[config.mk]
export PLATFORM = ihp-sg13g2
export DESIGN_NAME = pwm_fade_ctrl_flat
export DESIGN_NICKNAME = d
export VERILOG_FILES = /design/src/rtl/pwm_fade_ctrl_if.sv /design/src/rtl/pwm_fade_ctrl.sv /design/src/flat_wrapper.sv
export SDC_FILE = /design/constraint.sdc
export NUM_CORES = 1
export LEC_CHECK = 0
export BUFFER_PORTS_ARGS = -buffer_cell sg13g2_buf_2
export CORE_ASPECT_RATIO = 1.5
export CORE_MARGIN = 20
export CORE_UTILIZATION = 32
export DETAILED_ROUTE_END_ITERATION = 8
export MAX_ROUTING_LAYER = Metal4
export SLEW_MARGIN = 5
export SYNTH_ARGS = -nofsm -noshare
export SYNTH_HDL_FRONTEND = slang
export SYNTH_SLANG_ARGS = --single-unit
export TNS_END_PERCENT = 100
[constraint.sdc]
create_clock -name clk -period 2.21 [get_ports clk]
set_input_delay 0.442 -clock clk [delete_from_list [all_inputs] [get_ports clk]]
set_output_delay 0.442 -clock clk [all_outputs]
set_load 0.01 [all_outputs]
[src/rtl/pwm_fade_ctrl_if.sv]
// rtl/pwm_fade_ctrl_if.sv - brightness command handshake between key decode and the fade sequencer
interface pwm_fade_ctrl_if;
  logic       cmd_valid;
  logic       cmd_ready;
  logic [7:0] cmd_target;
  logic       cmd_breathe;

  modport master (
    output cmd_valid,
    output cmd_target,
    output cmd_breathe,
    input  cmd_ready
  );

  modport slave (
    input  cmd_valid,
    input  cmd_target,
    input  cmd_breathe,
    output cmd_ready
  );
endinterface

[src/rtl/pwm_fade_ctrl.sv]
// rtl/pwm_fade_ctrl.sv - LED duty sequencer: slews toward a commanded target or breathes 0..255
module pwm_fade_ctrl #(
  parameter int TICK_DIV   = 50000,
  parameter int STEP       = 1,
  parameter int HOLD_TICKS = 250
) (
  input  logic                  clk,
  input  logic                  reset_n,
  pwm_fade_ctrl_if.slave        cmd,
  output logic [7:0]            duty,
  output logic                  busy,
  output logic                  at_target
);

  localparam int TW = $clog2(TICK_DIV);
  localparam int HW = $clog2(HOLD_TICKS + 1);
  localparam logic [TW-1:0] TICK_LAST = TW'(TICK_DIV - 1);
  localparam logic [HW-1:0] HOLD_LAST = HW'(HOLD_TICKS - 1);
  localparam logic [8:0]    STEP9     = 9'(STEP);

  typedef enum logic [2:0] {
    S_IDLE,
    S_RAMP,
    S_BR_UP,
    S_BR_DN,
    S_BR_HOLD
  } state_t;

  state_t          state_q, state_d;
  logic [7:0]      duty_q, duty_d;
  logic [7:0]      target_q, target_d;
  logic            dir_q, dir_d;
  logic [TW-1:0]   tick_cnt_q, tick_cnt_d;
  logic [HW-1:0]   hold_cnt_q, hold_cnt_d;

  logic            accept;
  logic            tick;
  logic [8:0]      up9;
  logic [8:0]      dn9;
  logic [8:0]      gap9;
  logic [7:0]      sat_up;
  logic [7:0]      sat_dn;

  assign accept = cmd.cmd_valid & cmd.cmd_ready;
  assign tick   = (tick_cnt_q == TICK_LAST);

  // 9-bit sums so the duty saturates instead of wrapping; bit 8 of dn9 flags a borrow.
  assign up9    = {1'b0, duty_q} + STEP9;
  assign dn9    = {1'b0, duty_q} - STEP9;
  assign sat_up = up9[8] ? 8'hFF : up9[7:0];
  assign sat_dn = dn9[8] ? 8'h00 : dn9[7:0];
  assign gap9   = (target_q > duty_q) ? ({1'b0, target_q} - {1'b0, duty_q})
                                      : ({1'b0, duty_q} - {1'b0, target_q});

  always_ff @(posedge clk) begin
    if (!reset_n) begin
      state_q    <= S_IDLE;
      duty_q     <= 8'd0;
      target_q   <= 8'd0;
      dir_q      <= 1'b1;
      tick_cnt_q <= '0;
      hold_cnt_q <= '0;
    end else begin
      state_q    <= state_d;
      duty_q     <= duty_d;
      target_q   <= target_d;
      dir_q      <= dir_d;
      tick_cnt_q <= tick_cnt_d;
      hold_cnt_q <= hold_cnt_d;
    end
  end

  always_comb begin
    state_d    = state_q;
    duty_d     = duty_q;
    target_d   = target_q;
    dir_d      = dir_q;
    hold_cnt_d = hold_cnt_q;

    if (accept || tick) begin
      tick_cnt_d = '0;
    end else begin
      tick_cnt_d = tick_cnt_q + 1'b1;
    end

    if (accept) begin
      if (cmd.cmd_breathe) begin
        // Re-issuing breathe while already sweeping only restarts the tick phase.
        if (state_q == S_IDLE || state_q == S_BR_HOLD) begin
          state_d = S_BR_UP;
        end
      end else begin
        target_d = cmd.cmd_target;
        state_d  = (cmd.cmd_target == duty_q) ? S_IDLE : S_RAMP;
      end
    end else if (tick) begin
      case (state_q)
        S_RAMP: begin
          if (gap9 <= STEP9) begin
            duty_d  = target_q;
            state_d = S_IDLE;
          end else if (target_q > duty_q) begin
            duty_d = up9[7:0];
          end else begin
            duty_d = dn9[7:0];
          end
        end
        S_BR_UP: begin
          duty_d = sat_up;
          if (sat_up == 8'hFF) begin
            dir_d      = 1'b0;
            hold_cnt_d = '0;
            state_d    = S_BR_HOLD;
          end
        end
        S_BR_DN: begin
          duty_d = sat_dn;
          if (sat_dn == 8'h00) begin
            dir_d      = 1'b1;
            hold_cnt_d = '0;
            state_d    = S_BR_HOLD;
          end
        end
        S_BR_HOLD: begin
          if (hold_cnt_q == HOLD_LAST) begin
            hold_cnt_d = '0;
            state_d    = dir_q ? S_BR_UP : S_BR_DN;
          end else begin
            hold_cnt_d = hold_cnt_q + 1'b1;
          end
        end
        default: begin
          state_d = state_q;
        end
      endcase
    end
  end

  always_comb begin
    cmd.cmd_ready = (state_q != S_RAMP);
    busy          = (state_q != S_IDLE);
    at_target     = (state_q == S_IDLE);
  end

  assign duty = duty_q;

endmodule
[src/flat_wrapper.sv]
// flat-port wrapper written by rule: the top's interface ports become plain ports
module pwm_fade_ctrl_flat 
#(
  parameter int TICK_DIV   = 50000,
  parameter int STEP       = 1,
  parameter int HOLD_TICKS = 250
)
  (clk, reset_n, duty, busy, at_target, cmd_cmd_valid, cmd_cmd_target, cmd_cmd_breathe, cmd_cmd_ready);
  pwm_fade_ctrl_if cmd_i ();
  input  logic clk;
  input  logic reset_n;
  output logic [7:0] duty;
  output logic busy;
  output logic at_target;
  input wire logic [$bits(cmd_i.cmd_valid)-1:0] cmd_cmd_valid;
  input wire logic [$bits(cmd_i.cmd_target)-1:0] cmd_cmd_target;
  input wire logic [$bits(cmd_i.cmd_breathe)-1:0] cmd_cmd_breathe;
  output wire logic [$bits(cmd_i.cmd_ready)-1:0] cmd_cmd_ready;
  assign cmd_i.cmd_valid = cmd_cmd_valid;
  assign cmd_i.cmd_target = cmd_cmd_target;
  assign cmd_i.cmd_breathe = cmd_cmd_breathe;
  assign cmd_cmd_ready = cmd_i.cmd_ready;
  pwm_fade_ctrl #(.TICK_DIV(TICK_DIV), .STEP(STEP), .HOLD_TICKS(HOLD_TICKS)) u_core (.clk(clk), .reset_n(reset_n), .cmd(cmd_i), .duty(duty), .busy(busy), .at_target(at_target));
endmodule
==> results.py <==
metrics = {
    "routing": {
        "drt_iter0_drc": 220,
        "viasPerCell": 6.48,
        "avgRoutedWirePerCell_um": 25.0,
        "totalWireLength_mm": 13.9,
        "drcViolationCount": 0,
        "metal3_length_mm": 5.22,
        "wl_metal4_um": 941,
        "antenna_left": 0,
        "wl_metal2_mm": 7.72,
        "via_count": 3589,
        "dr.pass1.iters": 5,
    },
    "yosys": {
        "yosys_warnings": 1,
        "syn_area_um2": 6520,
        "synth_cell_types": 37,
        "synth-seq-area-share_pct": 33.1,
        "syn_inst": 477,
        "yosys_most_used_dff": "dfrbpq_1",
        "syn_area_per_cell_um2": 13.7,
        "ys_ff_latch": 44,
    },
    "die": {
        "die_area_um2": 33600,
        "initial_core_util_pct": 33.0,
        "die_x_um": 157,
        "rows": 45,
        "tapCellCount": 0,
        "core_region_area_um2": 19800,
        "ios": 23,
        "die_y_um": 215,
    },
    "timing": {
        "period_share_pct": 97.0,
        "finalHoldViolations": 0,
        "fmax_ghz": 0.466,
        "slew_headroom_pct": 82.2,
        "maxSlewViolCount": 0,
        "setup_viol": 0,
        "worst_pin_slew_ns": 0.445,
        "fin_skew_ns": 0.00304,
        "hold_slack_ns": 0.306,
        "timing.final.crit_period_ns": 2.14,
        "fanout_violations": 0,
    },
    "flow_run": {
        "cap_violations": 0,
    },
    "placed_design": {
        "port_buffers": 22,
        "place.gp.congestion": 0.607,
        "placed_area_um2": 6890,
        "dp_hpwl_mm": 11.0,
    },
    "hold_path": {
        "worstHoldStart": "u_core.tick_cnt_q[0]",
        "hp-class": "register to register",
        "min_to": "u_core.tick_cnt_q[0]",
        "worstHoldPathCells": 1,
    },
    "clock_network": {
        "root_buffer": "buf_8",
        "clk_path_buf_depth": 2,
        "tritoncts": "built",
        "path_clk_slew_ns": 0.03,
        "numCtsBuffers": 9,
        "htreeDepth": 3,
        "cts_hold_buf": 0,
        "insertion_delay_ns": 0.18,
        "clkSinkCount": 44,
    },
    "worst_setup_path": {
        "worstPathArrival_ns": 2.19,
        "r2r-end": "u_core.duty[1]",
        "crit_required_ns": 2.26,
        "cp_slowest_stage_delay_ns": 0.28,
        "worstSetupPathType": "register to register",
        "slowest_stage": "dfrbpq_1",
        "crit_path_end_kind": "register",
        "rrSetupSlack_ns": 0.07,
        "cp_common_cell": "mux2_1",
        "startpoint_type": "register",
        "crit_chain": "xnor2_1 > nand4_1 > nor3_2 > o21ai_1 > nand3_1 > buf_1 > mux2_1 > a22oi_1 > and4_2 > buf_4 > mux2_1 > a21oi_1",
        "cp_max_fo": 7,
        "reg2reg_from": "u_core.target_q[4]",
        "rr_worst_depth": 12,
    },
    "finish": {
        "final_util_pct": 36.4,
        "drive_gt1_share_pct": 8.48,
        "layout_common_cells": "46 x nand2_1, 46 x nor2_1, 46 x o21ai_1",
        "fin_nets": 564,
        "fillers": 1318,
        "num_antenna_cells": 0,
        "fin_area_um2": 7200,
        "area_growth_pct": 10.4,
    },
    "run_status": {
        "status": "completed",
    },
    "grt": {
        "antenna_found_initial": 0,
        "grt_pass1_vias": 3345,
        "grt_pass1_wl_mm": 21.5,
        "grt_max_degree": 9,
        "grt_overflow": 0,
        "grt_usage_pct": 7.83,
    },
    "power_and_ir_drop": {
        "peakVddDrop_mv": 3.43,
        "cellPowerDensity_nw_per_um2": 266,
        "total_leakage_power_nw": 803,
    },
}
==> cells in the mapped netlist, types with 6 or more instances <==
cell type	n	share of area, %
inv_1	22	1.8
nor2b_1	14	1.9
xnor2_1	34	7.6
xor2_1	14	3.1
dfrbpq_1	44	33
a221oi_1	8	1.8
mux2_1	16	4.5
nor4_1	6	1.0
and2_1	10	1.4
nand3_1	20	2.8
nand2_1	46	5.1
o21ai_1	46	6.4
nor2_1	46	5.1
nor3_1	21	2.9
buf_1	25	2.8
a21o_1	11	2.1
nand2b_1	11	1.5
a21oi_1	32	4.5
nand4_1	8	1.3
==> final cells by class <==
type / count / area, um^2 / area share, %
clock buffers: 9 / 212 / 2.95
clock inverters: 4 / 21.8 / 0.303
inverters: 23 / 129 / 1.79
multi-input cells: 374 / 3900 / 54.2
flip-flops and latches: 44 / 2160 / 30.0
tie cells: 44 / 319 / 4.44
repair buffers: 56 / 455 / 6.33
==> metal layers <==
| layer | vias up | track usage (%) | part of all wire, % |
|---|---|---|---|
| Metal1 | 1777 | - | - |
| Metal2 | 1640 | 16.1 | 56 |
| Metal3 | 172 | 7.39 | 38 |
| Metal4 | 0 | 0.150 | 6.8 |
| Metal5 | - | - | 0 |
==> state kept, by name, indices dropped and copies added (netlist names) <==
signal             count
u_core.tick_cnt_q     16
u_core.duty            8
u_core.state_q         3
u_core.hold_cnt_q      8
u_core.target_q        8
u_core.dir_q           1
==> critical path: cells and delay by family, from the launching register on <==
family                    cells  cell delay (ns)
AOI/OAI and AO/OA             3             0.28
muxes                         2             0.33
and+or+nand+nor               4             0.72
DFF                           1             0.28
buffers and inverters         2             0.23
xor gates and xnor gates      1             0.17
==> kinds of logic (layout without fill, tap and decap cells) <==
logic type	count (synthesis)	count (layout)	share of synthesized area (%)
DFF	44	44	33.1
muxes	17	17	5.04
other	1	44	0.111
AOI/OAI and AO/OA	104	104	16.1
xor gates and xnor gates	48	48	10.7
and+or+nand+nor	205	205	27.8
buffers and inverters	58	92	7.29
==> how the worst max path moves through the flow <==
| stage | start | end | slack, ns | cells after the start |
|---|---|---|---|---|
| 2_1_floorplan | u_core.duty[5] | u_core.duty[7] | 0.23 | 13 |
| 3_3_place_gp | u_core.duty[5] | u_core.duty[0] | 0.10 | 12 |
| 3_5_place_dp | u_core.target_q[1] | u_core.duty[1] | 0.03 | 11 |
| 4_1_cts | u_core.duty[5] | u_core.duty[1] | 0.01 | 12 |
| 5_1_grt | u_core.target_q[1] | u_core.duty[1] | -0.04 | 11 |
| 6_report | u_core.target_q[4] | u_core.duty[1] | 0.07 | 12 |
==> power by group <==
group          internal [mW]  switching [mW]
Sequential              1.09          0.0136
Combinational          0.137           0.149
Clock                  0.305           0.215
==> per-stage QoR <==
stage / power, mW / TNS, ns / std cells / worst slack, ns
finish: 1.91 / 0 / 554 / 0.0653
CTS: 1.92 / 0 / 548 / 0.0139
global route: 1.98 / -0.208 / 554 / -0.0369
global placement: 1.38 / 0 / 535 / 0.101
floorplan: 1.34 / 0 / 520 / 0.228
detailed placement: 1.39 / 0 / 535 / 0.0345
==> what timing repair did <==
action,4_1_cts,5_1_grt
setup buffers,0,6
endpoints found under the hold margin,0,0
setup endpoints to repair,0,9
gates resized for setup,0,9
Note: power is estimated with default switching activity, not from simulation.
